<file path="src/rtl/sdram_test_pkg.sv">
// Shared encodings for the SDRAM pattern tester: pattern modes, FSM states
// and the PRBS-32 Galois LFSR step.
package sdram_test_pkg;

  typedef enum logic [1:0] {
    MODE_ADDR  = 2'd0,
    MODE_WALK  = 2'd1,
    MODE_PRBS  = 2'd2,
    MODE_CHECK = 2'd3
  } mode_t;

  typedef enum logic [2:0] {
    ST_PWR_WAIT = 3'd0,
    ST_IDLE     = 3'd1,
    ST_WR_REQ   = 3'd2,
    ST_RD_REQ   = 3'd3,
    ST_DONE     = 3'd4
  } state_t;

  // Right-shifting Galois form of x^32+x^22+x^2+x+1 (tap at bit e-1 for each term x^e).
  localparam logic [31:0] LFSR_POLY = 32'h8020_0003;

  function automatic logic [31:0] lfsr_step(input logic [31:0] s);
    lfsr_step = s[0] ? ((s >> 1) ^ LFSR_POLY) : (s >> 1);
  endfunction

endpackage

</file>
<file path="src/rtl/sdram_pattern_gen.sv">
// Test pattern source: combinational data for the current word, with the
// PRBS state held in a register that is reseeded per pass and stepped per word.
module sdram_pattern_gen
  import sdram_test_pkg::*;
#(
  parameter int          AW   = 23,
  parameter int          DW   = 32,
  parameter int          IW   = 8,
  parameter logic [31:0] SEED = 32'hACE1_2D5B
) (
  input  logic          clk,
  input  logic          rst_n,
  input  logic [1:0]    mode,
  input  logic [IW-1:0] idx,
  input  logic [AW-1:0] addr,
  input  logic          reseed,
  input  logic          advance,
  output logic [DW-1:0] data
);

  logic [31:0] lfsr;
  logic [31:0] bit_pos;

  // PRBS state: load seed at the start of each pass, step once per completed word.
  always_ff @(posedge clk or negedge rst_n) begin
    if (!rst_n) begin
      lfsr <= SEED;
    end else if (reseed) begin
      lfsr <= SEED;
    end else if (advance) begin
      lfsr <= lfsr_step(lfsr);
    end
  end

  // Pattern select for the word currently being written or checked.
  always_comb begin
    bit_pos = 32'(idx) % 32'(DW);
    data    = '0;
    case (mode_t'(mode))
      MODE_ADDR:  data = DW'(addr);
      MODE_WALK:  data = DW'(1) << bit_pos;
      MODE_PRBS:  data = DW'(lfsr);
      MODE_CHECK: data = idx[0] ? DW'({DW{2'b01}}) : DW'({DW{2'b10}});
      default:    data = '0;
    endcase
  end

endmodule

</file>
<file path="src/rtl/sdram_pattern_tester.sv">
// SDRAM self-test traffic generator: writes a pattern over an address window,
// reads it back, counts mismatches and reports pass/fail.
// Handshake: fpga_req rises with addr/wr_data/wr_en/rd_en stable and holds them
// until a cycle with fpga_ack=1 (rd_data valid that cycle); req then drops for
// exactly one cycle before the next request.
module sdram_pattern_tester
  import sdram_test_pkg::*;
#(
  parameter int          FPGA_ADDR_WIDTH = 23,
  parameter int          FPGA_DATA_WIDTH = 32,
  parameter int          START_ADDR      = 0,
  parameter int          NUM_WORDS       = 1024,
  parameter int          ADDR_STRIDE     = 1,
  parameter int          POWER_UP_CYCLES = 32767,
  parameter int          TIMEOUT_CYCLES  = 4095,
  parameter int          ERR_CNT_WIDTH   = 16,
  parameter logic [31:0] LFSR_SEED       = 32'hACE1_2D5B
) (
  input  logic                       fpga_clk,
  input  logic                       fpga_reset_n,
  input  logic                       start,
  input  logic                       stop,
  input  logic [1:0]                 mode,
  input  logic                       loop_en,
  output logic                       ready,
  output logic                       busy,
  output logic                       done,
  output logic                       pass,
  output logic                       timeout,
  output logic [ERR_CNT_WIDTH-1:0]   err_count,
  output logic [FPGA_ADDR_WIDTH-1:0] first_err_addr,
  output logic [FPGA_DATA_WIDTH-1:0] first_err_data,
  output logic [FPGA_ADDR_WIDTH-1:0] fpga_addr,
  output logic [FPGA_DATA_WIDTH-1:0] fpga_wr_data,
  output logic                       fpga_wr_en,
  output logic                       fpga_rd_en,
  output logic                       fpga_req,
  input  logic                       fpga_ack,
  input  logic [FPGA_DATA_WIDTH-1:0] fpga_rd_data,
  output logic [2:0]                 state_dbg
);

  localparam int AW = FPGA_ADDR_WIDTH;
  localparam int DW = FPGA_DATA_WIDTH;
  localparam int IW = $clog2(NUM_WORDS) + 1;
  localparam int PW = $clog2(POWER_UP_CYCLES) + 1;
  localparam int TW = $clog2(TIMEOUT_CYCLES) + 1;
  localparam logic [AW-1:0] START     = AW'(START_ADDR);
  localparam logic [AW-1:0] STRIDE    = AW'(ADDR_STRIDE);
  localparam logic [IW-1:0] IDX_LAST  = IW'(NUM_WORDS - 1);
  localparam logic [PW-1:0] PWR_LAST  = PW'(POWER_UP_CYCLES - 1);
  localparam logic [TW-1:0] TMO_LAST  = TW'(TIMEOUT_CYCLES - 1);

  state_t        state, state_nx;
  logic [1:0]    mode_q;
  logic          loop_q, stop_seen, gap;
  logic [IW-1:0] idx;
  logic [AW-1:0] addr_q;
  logic [PW-1:0] pwr_cnt;
  logic [TW-1:0] tcnt;
  logic [DW-1:0] pat_data;
  logic          req_on, accept, last_word, tmo_hit, start_go, rd_mismatch;
  logic          reseed, advance;

  sdram_pattern_gen #(
    .AW(AW), .DW(DW), .IW(IW), .SEED(LFSR_SEED)
  ) u_gen (
    .clk(fpga_clk), .rst_n(fpga_reset_n), .mode(mode_q), .idx(idx),
    .addr(addr_q), .reseed(reseed), .advance(advance), .data(pat_data)
  );

  assign req_on      = ((state == ST_WR_REQ) || (state == ST_RD_REQ)) && !gap;
  assign accept      = req_on && fpga_ack;
  assign tmo_hit     = req_on && !fpga_ack && (tcnt == TMO_LAST);
  assign last_word   = (idx == IDX_LAST);
  assign start_go    = (state == ST_IDLE) && start;
  assign rd_mismatch = accept && (state == ST_RD_REQ) && (fpga_rd_data != pat_data);

  assign fpga_req     = req_on;
  assign fpga_wr_en   = req_on && (state == ST_WR_REQ);
  assign fpga_rd_en   = req_on && (state == ST_RD_REQ);
  assign fpga_addr    = req_on ? addr_q : '0;
  assign fpga_wr_data = fpga_wr_en ? pat_data : '0;
  assign ready        = (state == ST_IDLE);
  assign busy         = (state == ST_WR_REQ) || (state == ST_RD_REQ) || (state == ST_DONE);
  assign state_dbg    = state;

  // State register.
  always_ff @(posedge fpga_clk or negedge fpga_reset_n) begin
    if (!fpga_reset_n) state <= ST_PWR_WAIT;
    else               state <= state_nx;
  end

  // Next state plus the pass-restart (reseed) and next-word (advance) strobes.
  always_comb begin
    state_nx = state;
    reseed   = 1'b0;
    advance  = 1'b0;
    case (state)
      ST_PWR_WAIT: if (pwr_cnt == PWR_LAST) state_nx = ST_IDLE;
      ST_IDLE: begin
        if (start_go) begin
          state_nx = ST_WR_REQ;
          reseed   = 1'b1;
        end
      end
      ST_WR_REQ: begin
        if (accept) begin
          if (last_word) begin
            state_nx = ST_RD_REQ;
            reseed   = 1'b1;
          end else begin
            advance = 1'b1;
          end
        end else if (tmo_hit) begin
          state_nx = ST_DONE;
        end
      end
      ST_RD_REQ: begin
        if (accept) begin
          if (!last_word) begin
            advance = 1'b1;
          end else if (loop_q && !(stop_seen || stop)) begin
            state_nx = ST_WR_REQ;
            reseed   = 1'b1;
          end else begin
            state_nx = ST_DONE;
          end
        end else if (tmo_hit) begin
          state_nx = ST_DONE;
        end
      end
      ST_DONE: state_nx = ST_IDLE;
      default: state_nx = ST_PWR_WAIT;
    endcase
  end

  // Sequencing: power-up delay, word index/address, request gap, ack timer, latched controls.
  always_ff @(posedge fpga_clk or negedge fpga_reset_n) begin
    if (!fpga_reset_n) begin
      pwr_cnt   <= '0;
      idx       <= '0;
      addr_q    <= '0;
      gap       <= 1'b0;
      tcnt      <= '0;
      mode_q    <= 2'd0;
      loop_q    <= 1'b0;
      stop_seen <= 1'b0;
    end else begin
      if (state == ST_PWR_WAIT) pwr_cnt <= pwr_cnt + PW'(1);
      if (reseed) begin
        idx    <= '0;
        addr_q <= START;
      end else if (advance) begin
        idx    <= idx + IW'(1);
        addr_q <= addr_q + STRIDE;
      end
      gap <= accept;
      if (!req_on)        tcnt <= '0;
      else if (!fpga_ack) tcnt <= tcnt + TW'(1);
      if (start_go) begin
        mode_q    <= mode;
        loop_q    <= loop_en;
        stop_seen <= 1'b0;
      end else if (busy && stop) begin
        stop_seen <= 1'b1;
      end
    end
  end

  // Result tracking: saturating error count, first failure capture, sticky flags, done pulse.
  always_ff @(posedge fpga_clk or negedge fpga_reset_n) begin
    if (!fpga_reset_n) begin
      err_count      <= '0;
      first_err_addr <= '0;
      first_err_data <= '0;
      pass           <= 1'b0;
      timeout        <= 1'b0;
      done           <= 1'b0;
    end else begin
      done <= (state == ST_DONE);
      if (start_go) begin
        err_count      <= '0;
        first_err_addr <= '0;
        first_err_data <= '0;
        pass           <= 1'b0;
        timeout        <= 1'b0;
      end else begin
        if (rd_mismatch) begin
          if (err_count != '1) err_count <= err_count + ERR_CNT_WIDTH'(1);
          if (err_count == '0) begin
            first_err_addr <= addr_q;
            first_err_data <= fpga_rd_data;
          end
        end
        if (tmo_hit) timeout <= 1'b1;
        if (state == ST_DONE) pass <= (err_count == '0) && !timeout;
      end
    end
  end

endmodule

</file>
<file path="config.mk">
export PLATFORM = ihp-sg13g2
export DESIGN_NAME = sdram_pattern_tester
export DESIGN_NICKNAME = d
export VERILOG_FILES = /design/src/rtl/sdram_test_pkg.sv /design/src/rtl/sdram_pattern_gen.sv /design/src/rtl/sdram_pattern_tester.sv
export SDC_FILE = /design/constraint.sdc
export NUM_CORES = 1
export LEC_CHECK = 0
export CORE_UTILIZATION = 55
export CTS_CLUSTER_DIAMETER = 120
export CTS_CLUSTER_SIZE = 6
export DETAILED_ROUTE_END_ITERATION = 16
export DONT_BUFFER_PORTS = 1
export PLACE_DENSITY = 0.73
export SYNTH_ARGS = -nofsm -noshare
export SYNTH_HDL_FRONTEND = slang
export SYNTH_HIERARCHICAL = 1
export SYNTH_SLANG_ARGS = --single-unit
export TNS_END_PERCENT = 50
</file>
<file path="constraint.sdc">
create_clock -name fpga_clk -period 2.2 [get_ports fpga_clk]
set_input_delay 0.44 -clock fpga_clk [delete_from_list [all_inputs] [get_ports fpga_clk]]
set_output_delay 0.44 -clock fpga_clk [all_outputs]
set_load 0.01 [all_outputs]
</file>
<file path="ihp-sg13g2_excerpts/config.mk">
# Excerpt of ihp-sg13g2/config.mk
# The design's config.mk overrides what is set with ?=.
export DONT_USE_CELLS += \
sg13g2_lgcp_1 \
sg13g2_sighold \
sg13g2_slgcp_1 \
sg13g2_dfrbp_2
export IO_PLACER_V ?= Metal2
export IO_PLACER_H ?= Metal3
export MIN_ROUTING_LAYER    ?= Metal2
export MAX_ROUTING_LAYER    ?= Metal5
</file>
<file path="ihp-sg13g2_excerpts/tech.lef">
# Excerpt of ihp-sg13g2/lef/sg13g2_tech.lef
LAYER Metal2
  TYPE ROUTING ;
  DIRECTION VERTICAL ;
  PITCH 0.48 ;
  WIDTH 0.20 ;
END Metal2
LAYER Metal3
  TYPE ROUTING ;
  DIRECTION HORIZONTAL ;
  PITCH 0.42 ;
  WIDTH 0.20 ;
END Metal3
LAYER Metal4
  TYPE ROUTING ;
  DIRECTION VERTICAL ;
  PITCH 0.48 ;
  WIDTH 0.20 ;
END Metal4
LAYER Metal5
  TYPE ROUTING ;
  DIRECTION HORIZONTAL ;
  PITCH 0.42 ;
  WIDTH 0.20 ;
END Metal5
# Excerpt of ihp-sg13g2/lef/sg13g2_stdcell.lef
SITE CoreSite
  CLASS CORE ;
  SIZE 0.48 BY 3.78 ;
END CoreSite
</file>
<file path="ihp-sg13g2_excerpts/setRC.tcl">
# Excerpt of ihp-sg13g2/setRC.tcl
# Resistance in kohm and capacitance in pF, per um of wire. Final timing uses extracted values instead.
set_layer_rc -layer Metal2 -resistance 2.53519E-03 -capacitance 1.69121E-04
set_layer_rc -layer Metal3 -resistance 1.54329E-03 -capacitance 1.82832E-04
set_layer_rc -layer Metal4 -resistance 6.31424E-04 -capacitance 1.66454E-04
set_layer_rc -layer Metal5 -resistance 6.84051E-04 -capacitance 8.57431E-05
set_wire_rc -signal -resistance 2.07259E-03 -capacitance 1.73072E-04
set_wire_rc -clock -resistance 2.48603E-03 -capacitance 1.44812E-04
</file>
<file path="ihp-sg13g2_excerpts/cells.lib">
/* Parts of the Liberty data used for synthesis and timing (excerpt, values as in the source).
   Cells: for some kinds of gate, the type with the most total area after synthesis of run 1. It
   also covers part of the worst setup path after layout of run 1. Delay tables are given for some
   arcs of that path, cut to the rows and columns near its slews and loads. Of an arc's conditions,
   only those that set its delay on the path are kept. Everything else is left out. */
/* ihp-sg13g2/lib/sg13g2_stdcell_typ_1p20V_25C.lib */
library (sg13g2_stdcell_typ_1p20V_25C) {
  delay_model : table_lookup;
  capacitive_load_unit (1,pf);
  leakage_power_unit : "1pW";
  time_unit : "1ns";
  voltage_unit : "1V";
  input_threshold_pct_fall : 50;
  input_threshold_pct_rise : 50;
  nom_temperature : 25;
  nom_voltage : 1.2;
  output_threshold_pct_fall : 50;
  output_threshold_pct_rise : 50;
  slew_lower_threshold_pct_fall : 20;
  slew_lower_threshold_pct_rise : 20;
  slew_upper_threshold_pct_fall : 80;
  slew_upper_threshold_pct_rise : 80;
  operating_conditions (sg13g2_stdcell_typ_1p20V_25C) {
    process : 1;
    temperature : 25;
    voltage : 1.2;
  }
  lu_table_template (TIMING_DELAY_7x7ds1) {
    variable_1 : input_net_transition;
    variable_2 : total_output_net_capacitance;
  }
  cell (sg13g2_and2_1) {
    area : 9.072;
    cell_leakage_power : 137.61;
    pin (X) {
      direction : "output";
      function : "(A*B)";
    }
    pin (A) {
      direction : "input";
      capacitance : 0.00254256;
      rise_capacitance : 0.00254437;
      fall_capacitance : 0.00254074;
    }
    pin (B) {
      direction : "input";
      capacitance : 0.00253612;
      rise_capacitance : 0.0025895;
      fall_capacitance : 0.00248274;
    }
  }
  cell (sg13g2_buf_2) {
    area : 9.072;
    pin (X) {
      direction : "output";
      function : "A";
      timing () {
        related_pin : "A";
        timing_sense : positive_unate;
        timing_type : combinational;
        cell_fall (TIMING_DELAY_7x7ds1) {
          index_1 ("0.0186, 0.0966");
          index_2 ("0.001, 0.0468");
          values ( \
            "0.0610477, 0.122568", \
            "0.0973287, 0.160149" \
          );
        }
      }
    }
    pin (A) {
      direction : "input";
      capacitance : 0.00261926;
      rise_capacitance : 0.002663;
      fall_capacitance : 0.00257552;
    }
  }
  cell (sg13g2_dfrbpq_1) {
    area : 48.9888;
    cell_leakage_power : 510.516;
    pin (Q) {
      direction : "output";
      function : "IQ";
    }
    pin (CLK) {
      direction : "input";
      capacitance : 0.00276968;
      rise_capacitance : 0.00296935;
      fall_capacitance : 0.00253673;
    }
    pin (D) {
      direction : "input";
      capacitance : 0.00141962;
      rise_capacitance : 0.00140953;
      fall_capacitance : 0.00142972;
    }
    pin (RESET_B) {
      direction : "input";
      capacitance : 0.00508666;
      rise_capacitance : 0.00509659;
      fall_capacitance : 0.00507838;
    }
    ff (IQ,IQN) {
      clear : "RESET_B'";
      clocked_on : "CLK";
      next_state : "D";
    }
  }
  cell (sg13g2_mux2_1) {
    area : 18.144;
    pin (X) {
      direction : "output";
      function : "(!S*A0)+(S*A1)";
      timing () {
        related_pin : "S";
        timing_sense : negative_unate;
        timing_type : combinational;
        when : "(A0 * !A1)";
        cell_fall (TIMING_DELAY_7x7ds1) {
          index_1 ("0.0186, 0.0966");
          index_2 ("0.001, 0.0234");
          values ( \
            "0.138607, 0.204684", \
            "0.171992, 0.237997" \
          );
        }
      }
    }
    pin (A0) {
      direction : "input";
      capacitance : 0.00278055;
      rise_capacitance : 0.00282301;
      fall_capacitance : 0.00273808;
    }
    pin (A1) {
      direction : "input";
      capacitance : 0.00288461;
      rise_capacitance : 0.0029269;
      fall_capacitance : 0.00284232;
    }
    pin (S) {
      direction : "input";
      capacitance : 0.00505031;
      rise_capacitance : 0.00509659;
      fall_capacitance : 0.00500403;
    }
  }
  cell (sg13g2_nand2_1) {
    area : 7.2576;
    cell_leakage_power : 81.2456;
    pin (Y) {
      direction : "output";
      function : "!(A*B)";
    }
    pin (A) {
      direction : "input";
      capacitance : 0.00288593;
      rise_capacitance : 0.00292764;
      fall_capacitance : 0.00284422;
    }
    pin (B) {
      direction : "input";
      capacitance : 0.00297812;
      rise_capacitance : 0.00309603;
      fall_capacitance : 0.0028602;
    }
  }
  cell (sg13g2_nand3_1) {
    area : 9.072;
    pin (Y) {
      direction : "output";
      function : "!(A*B*C)";
      timing () {
        related_pin : "B";
        timing_sense : negative_unate;
        timing_type : combinational;
        cell_fall (TIMING_DELAY_7x7ds1) {
          index_1 ("0.0186, 0.0966");
          index_2 ("0.001, 0.0234, 0.039");
          values ( \
            "0.0533148, 0.188643, 0.281644", \
            "0.0793009, 0.223065, 0.316535" \
          );
        }
      }
    }
    pin (A) {
      direction : "input";
      capacitance : 0.00287977;
      rise_capacitance : 0.00291574;
      fall_capacitance : 0.0028438;
    }
    pin (B) {
      direction : "input";
      capacitance : 0.00300949;
      rise_capacitance : 0.00311491;
      fall_capacitance : 0.00290407;
    }
    pin (C) {
      direction : "input";
      capacitance : 0.00297917;
      rise_capacitance : 0.00310025;
      fall_capacitance : 0.00285809;
    }
  }
  cell (sg13g2_nor2b_2) {
    area : 12.7008;
    pin (Y) {
      direction : "output";
      function : "!(A+!B_N)";
      timing () {
        related_pin : "B_N";
        timing_sense : positive_unate;
        timing_type : combinational;
        cell_rise (TIMING_DELAY_7x7ds1) {
          index_1 ("0.0966, 0.174, 0.3294");
          index_2 ("0.001, 0.0468");
          values ( \
            "0.116584, 0.252127", \
            "0.14183, 0.278166", \
            "0.178896, 0.316831" \
          );
        }
      }
    }
    pin (A) {
      direction : "input";
      capacitance : 0.00567165;
      rise_capacitance : 0.00582798;
      fall_capacitance : 0.00551533;
    }
    pin (B_N) {
      direction : "input";
      capacitance : 0.00268047;
      rise_capacitance : 0.00272502;
      fall_capacitance : 0.00263592;
    }
  }
  cell (sg13g2_o21ai_1) {
    area : 9.072;
    cell_leakage_power : 126.64;
    pin (Y) {
      direction : "output";
      function : "!((A1+A2)*B1)";
      timing () {
        related_pin : "A2";
        timing_sense : negative_unate;
        timing_type : combinational;
        cell_rise (TIMING_DELAY_7x7ds1) {
          index_1 ("0.0966, 0.174, 0.3294");
          index_2 ("0.001, 0.0234");
          values ( \
            "0.0878974, 0.251992", \
            "0.108542, 0.286795", \
            "0.138326, 0.351492" \
          );
        }
      }
    }
    pin (A1) {
      direction : "input";
      capacitance : 0.00337155;
      rise_capacitance : 0.00346418;
      fall_capacitance : 0.00327892;
    }
    pin (A2) {
      direction : "input";
      capacitance : 0.0033406;
      rise_capacitance : 0.00352754;
      fall_capacitance : 0.00315366;
    }
    pin (B1) {
      direction : "input";
      capacitance : 0.00320963;
      rise_capacitance : 0.00329962;
      fall_capacitance : 0.00311964;
    }
  }
  cell (sg13g2_xnor2_1) {
    area : 14.5152;
    cell_leakage_power : 194.767;
    pin (Y) {
      direction : "output";
      function : "!(A^B)";
    }
    pin (A) {
      direction : "input";
      capacitance : 0.00562179;
      rise_capacitance : 0.00565498;
      fall_capacitance : 0.0055886;
    }
    pin (B) {
      direction : "input";
      capacitance : 0.00508831;
      rise_capacitance : 0.00510961;
      fall_capacitance : 0.00506701;
    }
  }
}
</file>
Use of the excerpt's cells after synthesis of run 1
instances and area
  cell              count  total area (sq um)
  dfrbpq_1          177    8671.0
  nand2_1           175    1270.1
  o21ai_1           107    970.7
  xnor2_1           57     827.4
  and2_1            66     598.8
  nand3_1           64     580.6
  mux2_1            13     235.9
  buf_2             22     199.6
  nor2b_2           3      38.1
  other types (27)  452    4501.1
  total             1136   17893.2

Slew, load and delay along the final worst setup path of run 1
With extracted wires. A load is pins plus wire; the timer also models wire resistance, so a delay can differ from the table's value at that load.

start of the path
  path type = reg-to-reg
  clock arrival at the launching flip-flop = 0.3769 ns

arcs
  cell      timing arc  transitions  input wire delay (ns)  slew at the input (ns)  fanout  load (pF)  arc delay (ns)  output arrival (ns)
  dfrbpq_1  CLK->Q      rise->rise   0.0000                 0.0281                  7       0.0376     0.2650          0.6419
  nor2b_2   B_N->Y      rise->rise   0.0010                 0.1574                  4       0.0168     0.1833          0.8263
  nand3_1   B->Y        rise->fall   0.0002                 0.0870                  3       0.0148     0.1636          0.9900
  o21ai_1   A2->Y       fall->rise   0.0001                 0.1480                  2       0.0157     0.2151          1.2052
  xnor2_1   B->Y        rise->rise   0.0003                 0.1940                  1       0.0051     0.1383          1.3438
  nand4_1   B->Y        rise->fall   0.0001                 0.0976                  1       0.0130     0.1961          1.5400
  nor4_2    C->Y        fall->rise   0.0002                 0.1774                  1       0.0042     0.1515          1.6918
  buf_2     A->X        rise->rise   0.0000                 0.1126                  4       0.0320     0.1463          1.8381
  a21oi_2   A2->Y       rise->fall   0.0011                 0.0761                  2       0.0068     0.0744          1.9136
  buf_2     A->X        fall->fall   0.0000                 0.0509                  8       0.0348     0.1212          2.0348
  buf_2     A->X        fall->fall   0.0010                 0.0658                  7       0.0282     0.1197          2.1555
  nand4_1   C->Y        fall->rise   0.0003                 0.0558                  1       0.0063     0.0650          2.2209
  mux2_1    S->X        rise->fall   0.0001                 0.0819                  1       0.0022     0.1691          2.3900

end of the path
  arrival time = 2.3901 ns
  required time = 2.4619 ns
  path slack = 0.0719 ns

==> impl_metrics.ini, run 1 <==
[cts]
cts.sinks = 177
htree_levels = 5
cts_buffers = 49
clk_pin_slew_worst_paths_ns = 0.03
cts_max_path_buffers = 3
cts_tree = done
clk_latency_ns = 0.38
cts-root-buf = buf_8
postCtsHoldBufs = 0

[pwr]
p_sw_mw = 2.97
p_sw_share_pct = 26.0
combPwrFrac_pct = 22.0
power_frac_seq_pct = 49.4
peakVddDrop_v = 0.0140
clockPowerShare_pct = 28.6
internal_power_mw = 8.45
leakage_nw = 882
power.density_nw_per_um2 = 576
power_mw = 11.4

[critical_path]
crit_fanout = 8
critical_path_class = reg -> reg
required_ns = 2.46
crit_arrival_ns = 2.39
cp-start-kind = flop
endpoint_kind = flop

[detailed_routing]
vias = 8315
drc_errors = 0
ant_nets = 0
drtIter0Drc = 426
wl_per_cell_um = 30.9
drt-vias-per-instance = 6.59
first_pass_iters = 4
drt_wl_total_mm = 39.0

[synthesis]
syn_inst = 1136
syn_area_per_cell_sq_um = 15.8
synth_seq_cells = 177
yosysUniqueCellTypes = 36
ys_seq_area_share_pct = 48.5
synth.net_count = 1176
ys.flop_type = dfrbpq_1
ys_warn_count = 4
syn-cell-area_sq_um = 17900

[grt]
grt_pass1_wl_mm = 58.1
top_usage_layer = Metal2
grt_pass1_vias = 8106
overflow = 0
track_usage_pct = 10.9
grt_max_degree = 178
grtUsagemetal3_pct = 19.1
metal2_usage_pct = 25.0
use_metal4_pct = 0.181
antenna_found_initial = 0

[placement]
place.gp.congestion = 0.554
portBuffers = 0
hpwl_mm = 29.7
place_ws_ns = -0.0225

[timing]
fin_ws_ns = 0.0719
fin_skew_ns = 0.0122
post-route-period-util_pct = 96.7
finalHoldViolCount = 0
drv_fanout = 1
timing.final.crit_period_ns = 2.13
final-max-slew-violation-count = 0
setup-violations-final = 0
worstMarginPinSlew_ns = 0.481
whs_ns = 0.155
fmax_mhz = 470
max_slew_margin_pct = 80.8

[run_status]
failed_checks = fanout limit
status = finished, violations left

[final_layout]
drive_above_1_share_pct = 8.40
diodes = 0
area_growth_pct = 10.8
final_core_util_pct = 62.0
nets = 1289

[floorplan]
rows = 47
tap_cells = 0
die_area_sq_um = 46400
coreArea_sq_um = 32000
die_x_um = 215
initial_core_util_pct = 56.0
io_pins = 177
die_y_um = 215

[run]
maxCapViolCount = 0

[hold_path]
hold_path_class = in -> reg
==> final timing paths <==
kind | start | end | slack (ns) | depth (start not counted)
min in group asynchronous | fpga_reset_n | pwr_cnt[4] | 0.17 | 0
hold reg to reg | pwr_cnt[4] | pwr_cnt[4] | 0.28 | 1
setup / recovery | idx[4] | err_count[7] | 0.07 | 12
setup reg to reg | idx[4] | err_count[7] | 0.07 | 12
max in group asynchronous | fpga_reset_n | first_err_data[8] | 1.82 | 0
hold / removal | fpga_rd_data[0] | first_err_data[0] | 0.16 | 2
==> routing by layer <==
| metal | share of wire, % | routed length (um) | up-vias |
|---|---|---|---|
| Metal5 | 0.026 | 10 | - |
| Metal4 | 2.8 | 1100 | 2 |
| Metal2 | 48 | 18700 | 3903 |
| Metal3 | 49 | 19200 | 202 |
| Metal1 | - | - | 4208 |
==> critical path, stage by stage, from the launching register on <==
cell	delay, ns
dfrbpq_1	0.27
nor2b_2	0.18
nand3_1	0.16
o21ai_1	0.22
xnor2_1	0.14
nand4_1	0.20
nor4_2	0.15
buf_2	0.15
a21oi_2	0.07
buf_2	0.12
buf_2	0.12
nand4_1	0.07
mux2_1	0.17
==> layout by cell type, fill, tap and decap left out, types with 31 or more instances in the layout <==
| cell | synthesis | layout |
|---|---|---|
| a21oi_1 | 51 | 50 |
| and2_1 | 66 | 66 |
| buf_1 | 36 | 102 |
| buf_8 | 10 | 35 |
| dfrbpq_1 | 177 | 175 |
| inv_1 | 25 | 39 |
| nand2_1 | 175 | 175 |
| nand2b_1 | 44 | 44 |
| nand3_1 | 64 | 64 |
| nand4_1 | 45 | 45 |
| nor2_1 | 81 | 79 |
| nor2b_1 | 32 | 31 |
| o21ai_1 | 107 | 107 |
| xnor2_1 | 57 | 57 |
| xor2_1 | 32 | 32 |
==> state kept, by name (all words and copies together) (netlist names) <==
name / cells
first_err_data: 32
u_gen/lfsr: 32
addr_q: 23
first_err_addr: 23
err_count: 16
pwr_cnt: 16
tcnt: 13
idx: 11
state_dbg: 3
mode_q: 2
done: 1
gap: 1
loop_q: 1
pass: 1
stop_seen: 1
timeout: 1
==> stage by stage <==
| stage | cells | setup TNS (ns) | cell area (sq um) |
|---|---|---|---|
| floorplan | 1136 | 0 | 17900 |
| global placement | 1184 | 0 | 18100 |
| detailed placement | 1185 | -0.0809 | 18100 |
| CTS | 1250 | 0 | 19700 |
| global route | 1262 | -0.473 | 19800 |
| finish | 1262 | 0 | 19800 |
==> cells in the mapped netlist, drive strengths merged, types with 14 or more instances <==
cell,n,area (sq um)
xnor2,57,827
inv,29,176
o21ai,107,971
nand2,176,1280
nor2,81,588
nor2b,35,328
nand4,45,490
and2,66,599
buf,74,784
nor3,17,169
xor2,32,464
dfrbpq,177,8670
nor4,14,196
nand3,64,581
nand2b,44,399
a21oi,53,492
==> final cells by class <==
type                       count  area [sq um]
fill                        1594         12100
multi-input combinational    856          8280
inverter                      29           178
sequential                   177          8670
clock inverter                15          81.6
timing repair buffer         136          1120
clock buffer                  49          1500
==> what timing repair did <==
item / in CTS / in global routing
cloned: 0 / 0
resized for setup: 1 / 13
setup buffers: 1 / 12
pin swaps: 1 / 10
setup endpoints to repair: 39 / 60
==> power groups by stage <==
stage	Combinational, mW	Clock (mW)	Sequential, mW
2_1_floorplan	1.83	0	5.56
6_report	2.51	3.26	5.65
3_5_place_dp	2.39	0	5.68
5_1_grt	2.76	3.42	5.71
3_3_place_gp	2.34	0	5.68
4_1_cts	2.40	3.28	5.65
==> kinds of logic (layout without fill, tap and decap cells) <==
logic type,count (synthesis),count (layout),synth area share [%]
multiplexers,13,13,1.32
AO/OA/AOI/OAI,185,185,9.86
XOR/XNOR,89,89,7.22
buffers and inverters,103,229,5.36
flip-flops,177,177,48.5
AND/OR/NAND/NOR,569,569,27.8
Power figures use the tool's default switching activity.
==> inputs of run 2 (changes only) <==
- BUFFER_PORTS_ARGS: not set -> -buffer_cell sg13g2_buf_2
- DONT_BUFFER_PORTS: 1 -> not set
- PLACE_DENSITY: 0.73 -> 0.8
- clock period: 2.2 -> 2 ns (I/O delays scaled with it)
==> run 2 against run 1 <==
Critical path depth rose by 2. Fmax fell by 0.40%. Final cell count rose by 21%. The run ends with fanout limit, setup timing unresolved. Power rose by 18%. Wire length rose by 15%.
==> impl_metrics.ini, run 2 (synthesized netlist as in run 1, its figures left out) <==
[run_status]
status = finished, violations left
failed_checks = fanout limit, setup timing

[detailed_routing]
vias = 9894
drt_wl_total_mm = 44.9
drc_errors = 0
drt-vias-per-instance = 6.45
ant_nets = 0
first_pass_iters = 5
drtIter0Drc = 606
wl_per_cell_um = 29.3

[cts]
postCtsHoldBufs = 0
clk_latency_ns = 0.38
htree_levels = 5
cts_buffers = 49
cts_tree = done
cts_max_path_buffers = 3
cts-root-buf = buf_8
clk_pin_slew_worst_paths_ns = 0.04
cts.sinks = 177

[pwr]
leakage_nw = 761
peakVddDrop_v = 0.0230
power.density_nw_per_um2 = 592

[final_layout]
nets = 1560
final_cell_mix = buf_2 (204), dfrbpq_1 (171), buf_1 (166)
diodes = 0
finalInstanceArea_sq_um = 22800
fill_cells = 1392
drive_above_1_share_pct = 22.6
top_regs = first_err_data: 32 flops, u_gen/lfsr: 32 flops
area_growth_pct = 27.2
final_core_util_pct = 71.2
layout_commonest_cell = buf_2

[floorplan]
die_y_um = 215
coreArea_sq_um = 32000
die_area_sq_um = 46400
tap_cells = 0
rows = 47
die_x_um = 215
initial_core_util_pct = 56.0
io_pins = 177

[grt]
antenna_found_initial = 0
overflow = 0
grt_pass1_wl_mm = 65.3
grt_max_degree = 17
grt_pass1_vias = 9356
track_usage_pct = 12.2

[critical_path]
path_cells = buf_8 -> buf_8 -> mux2_1 -> nand2_2 -> nand3_1 -> xnor2_1 -> nand4_1 -> nor4_2 -> buf_2 -> buf_1 -> a221oi_1 -> buf_4 -> a21o_1 -> a21oi_2
cpLargestDelayFamily = simple AND/OR/NAND/NOR gates
max_stage_delay_ns = 0.23
crit_arrival_ns = 2.39
cp-start-kind = flop
cp_num_buf_inv = 5
endpoint_kind = flop
crit_fanout = 6
required_ns = 2.25
critical_path_class = reg -> reg
slowest_stage = nand4_1
crit_path_frequent_cell = buf_8

[timing]
finalHoldViolCount = 0
fin_ws_ns = -0.137
setup-violations-final = 72
fmax_mhz = 468
timing.final.crit_period_ns = 2.14
worstMarginPinSlew_ns = 0.627
whs_ns = 0.206
fin_skew_ns = 0.0171
rsz0062_at_grt = yes
post-route-period-util_pct = 107
final-max-slew-violation-count = 0
max_slew_margin_pct = 75.0
drv_fanout = 1

[hold_path]
hold_path_class = in -> reg

[placement]
portBuffers = 176
hpwl_mm = 32.9
dpl_cell_area_sq_um = 20300
place.gp.congestion = 0.549

[run]
maxCapViolCount = 0
[run 2: cell count changes in the layout (fill, tap and decap cells not counted), sizes merged]
cell	previous run	this run
buf	185	456
[run 2: path summary, 6_finish.rpt]
kind | start | to | slack (ns) | depth (start not counted)
min in group asynchronous | fpga_reset_n | tcnt[8] | 0.43 | 2
setup reg to reg | mode_q[1] | err_count[2] | -0.14 | 14
hold reg to reg | pwr_cnt[4] | pwr_cnt[4] | 0.28 | 1
setup / recovery | mode_q[1] | err_count[2] | -0.14 | 14
max in group asynchronous | fpga_reset_n | u_gen/lfsr[8] | 1.11 | 4
hold / removal | fpga_rd_data[28] | first_err_data[28] | 0.21 | 3
[run 2: routing by layer]
layer | vias up | wire, um | track usage (%)
Metal4 | 10 | 2850 | 0.495
Metal5 | - | 50 | 0
Metal1 | 4772 | - | -
Metal2 | 4625 | 21400 | 29.3
Metal3 | 487 | 20600 | 19.8
[run 2: timing repair]
item | 4_1_cts | 5_1_grt
setup buffers | 24 | 24
pin swaps | 15 | 39
setup endpoints to repair | 102 | 151
gates resized for setup | 18 | 61
[run 2: cell type report]
cell class	instances	area [sq um]	share of cell area [%]
clock buffer	49	1500	6.61
clock inverter	15	81.6	0.359
inverter	29	181	0.797
multi-input combinational	856	8390	36.9
sequential	177	8680	38.1
timing repair buffer	407	3920	17.2
[run 2: report_power, final]
| group | internal [mW] | switching (mW) | total [mW] |
|---|---|---|---|
| clock | 2.40 | 1.19 | 3.59 |
| sequential | 5.78 | 0.346 | 6.13 |
| combinational | 1.65 | 2.10 | 3.75 |
[run 2: through the flow]
step,cells,power (mW),worst slack (ns),TNS (ns)
after global routing,1533,14.0,-0.234,-13.29
after global placement,1425,9.39,-0.0711,-3.28
after floorplan,1136,8.13,0.210,0
after detailed placement,1425,9.47,-0.127,-5.30
after CTS,1513,13.2,-0.00769,-0.0184
final,1533,13.5,-0.137,-6.79
[run 2: tightest hold or removal path, stage by stage]
cell and delay, ns:
buf_2 0.07, nand2_1 0.04, o21ai_1 0.04
==> inputs of run 3 (changes only) <==
- CORE_MARGIN: not set -> 24
- CORE_UTILIZATION: 55 -> 57
- PLACE_DENSITY: 0.8 -> 0.82
==> run 3 against run 2 <==
The flow still finishes with violations (fanout limit, setup timing). Count of clock-buffer cells in the layout unchanged. Non-clock buffer count fell by 5. Register-to-register slack gained 0.06 ns. Worst setup slack improved by 0.057 ns. First-iteration DRC count rose by 6.4%. Sequential power hardly changed. Fmax increased by 2.7%. Design area fell by 0.90%. Final cell count fell by 0.33%. Core utilization is 2.1 points higher. Largest cell class unchanged. Largest power group unchanged. Highest routed layer unchanged.
==> impl_metrics.ini, run 3 (synthesized netlist as in run 1, its figures left out) <==
[detailed_routing]
drt_wl_total_mm = 44.3
wl_metal2_mm = 21.1
drtIter0Drc = 645
wl_per_cell_um = 29.0
ant_nets = 0
wl_metal4_mm = 2.19
drc_errors = 0
top_layer = Metal5
drt-vias-per-instance = 6.40
routed-wl-metal3_mm = 20.9
first_pass_iters = 6
vias = 9773

[timing]
timing.final.crit_period_ns = 2.08
worstMarginPinSlew_ns = 0.385
setup-violations-final = 62
finalHoldViolCount = 0
drv_fanout = 1
fmax_mhz = 481
rsz0062_at_grt = yes
fin_skew_ns = 0.00712
whs_ns = 0.204
post-route-period-util_pct = 104
max_slew_margin_pct = 84.6
fin_ws_ns = -0.0796
final-max-slew-violation-count = 0

[critical_path]
r2r_end = first_err_data[12]
r2r_slack_ns = -0.08
endpoint_kind = flop
r2r-start = mode_q[1]
crit_arrival_ns = 2.31
crit_end = first_err_data[12]
crit_fanout = 8
critPathLaunch = mode_q[1]
reg2regPathDepth = 14
slowest_stage = dfrbpq_2
cp_num_cells = 14
cp_num_buf_inv = 5
path_cells = buf_8 -> buf_8 -> mux2_1 -> a22oi_1 -> o21ai_1 -> xnor2_1 -> nand4_1 -> nor4_2 -> buf_4 -> a21oi_2 -> nor2b_2 -> buf_8 -> buf_8 -> o21ai_1
cp-start-kind = flop
critical_path_class = reg -> reg
cpLargestDelayFamily = buffers and inverters
required_ns = 2.23
max_stage_delay_ns = 0.22
crit_path_frequent_cell = buf_8

[run_status]
status = finished, violations left
failed_checks = fanout limit, setup timing

[grt]
grt_max_degree = 17
grt_pass1_wl_mm = 67.0
track_usage_pct = 11.3
grt_pass1_vias = 9497
overflow = 0
antenna_found_initial = 0

[cts]
htree_levels = 5
cts_buffers = 49
cts-root-buf = buf_8
clk_pin_slew_worst_paths_ns = 0.03
cts.sinks = 177
clk_latency_ns = 0.38
cts_tree = done
cts_max_path_buffers = 3

[final_layout]
drive_above_1_share_pct = 21.7
final_cell_mix = buf_2 (206), nand2_1 (171), dfrbpq_1 (171)
nets = 1555
top_regs = first_err_data: 32 flops, u_gen/lfsr: 32 flops
fin_cells = 1528
diodes = 0
fill_cells = 1293
area_growth_pct = 26.0
layout_commonest_cell = buf_2

[pwr]
p_sw_share_pct = 26.6
power_frac_seq_pct = 45.4
power.density_nw_per_um2 = 597
leakage_nw = 700
internal_power_mw = 9.88
combPwrFrac_pct = 28.1
clockPowerShare_pct = 26.5
peakVddDrop_v = 0.0109
p_sw_mw = 3.58

[floorplan]
rows = 46
die_area_sq_um = 50700
initial_core_util_pct = 58.1
io_pins = 177
tap_cells = 0
die_x_um = 225
coreArea_sq_um = 30800
die_y_um = 225

[hold_path]
hold_start = fpga_rd_data[2]
hold_path_class = in -> reg

[placement]
place.gp.congestion = 0.628
placedCellCount = 1434
hpwl_mm = 34.4
portBuffers = 176

[run]
maxCapViolCount = 0
-- run 3: cell types whose count changed in the layout (fill, tap and decap cells not counted), sizes merged --
cell and change:
buf -5
-- run 3: worst reg2reg max path: cells and delay by family (launching register included) --
| kind | cells | stage delay (ns) |
|---|---|---|
| buf+inv | 5 | 0.52 |
| simple gates | 3 | 0.47 |
| compound gates | 4 | 0.43 |
| flops | 1 | 0.22 |
| mux | 1 | 0.18 |
| xor+xnor | 1 | 0.11 |
-- run 3: power by group through the flow --
stage                     Combinational (mW)  Sequential [mW]  Clock [mW]
after global placement                  3.25             6.11           0
after global routing                    4.08             6.17        3.73
final                                   3.78             6.11        3.56
after detailed placement                3.33             6.13           0
after floorplan                         2.02             6.12           0
after CTS                               3.57             6.10        3.56
-- run 3: through the flow --
step	power (mW)	worst slack, ns	utilization, %	setup TNS [ns]	area (sq um)
floorplan	8.13	0.210	-	0	17900
global placement	9.37	-0.0609	66.3	-2.90	20400
detailed placement	9.46	-0.113	66.3	-4.31	20400
CTS	13.2	-0.0322	72.5	-0.416	22300
global route	14.0	-0.167	73.2	-9.09	22600
finish	13.5	-0.0796	73.2	-2.83	22600
-- run 3: final cells by class --
cell class | instances | area [sq um] | share of cell area [%]
clock buffer | 49 | 1500 | 6.67
timing repair buffer | 402 | 3790 | 16.8
multi-input combinational | 856 | 8320 | 36.9
clock inverter | 15 | 81.6 | 0.362
sequential | 177 | 8680 | 38.5
inverter | 29 | 178 | 0.788
-- run 3: worst min path at each step --
stage,endpoint,slack [ns],cells after the start
after global routing,first_err_data[11],0.18,3
after detailed placement,pwr_cnt[13],0.27,1
after floorplan,idx[10],0.25,2
final,first_err_data[2],0.20,3
after global placement,pwr_cnt[4],0.27,1
after CTS,first_err_data[11],0.18,3
-- run 3: routing by layer --
layer | vias up | GRT usage, %
Metal1 | 4764 | -
Metal2 | 4565 | 26.9
Metal3 | 442 | 19.0
Metal4 | 2 | 0.0688
Metal5 | - | 0
-- run 3: what timing repair did --
action                                  CTS  global route
cloned                                    0             0
endpoints found under the setup margin   72           106
setup buffers                            24            12
hold buffers                              0             0
resized for setup                        25            39
pin swaps                                15            51
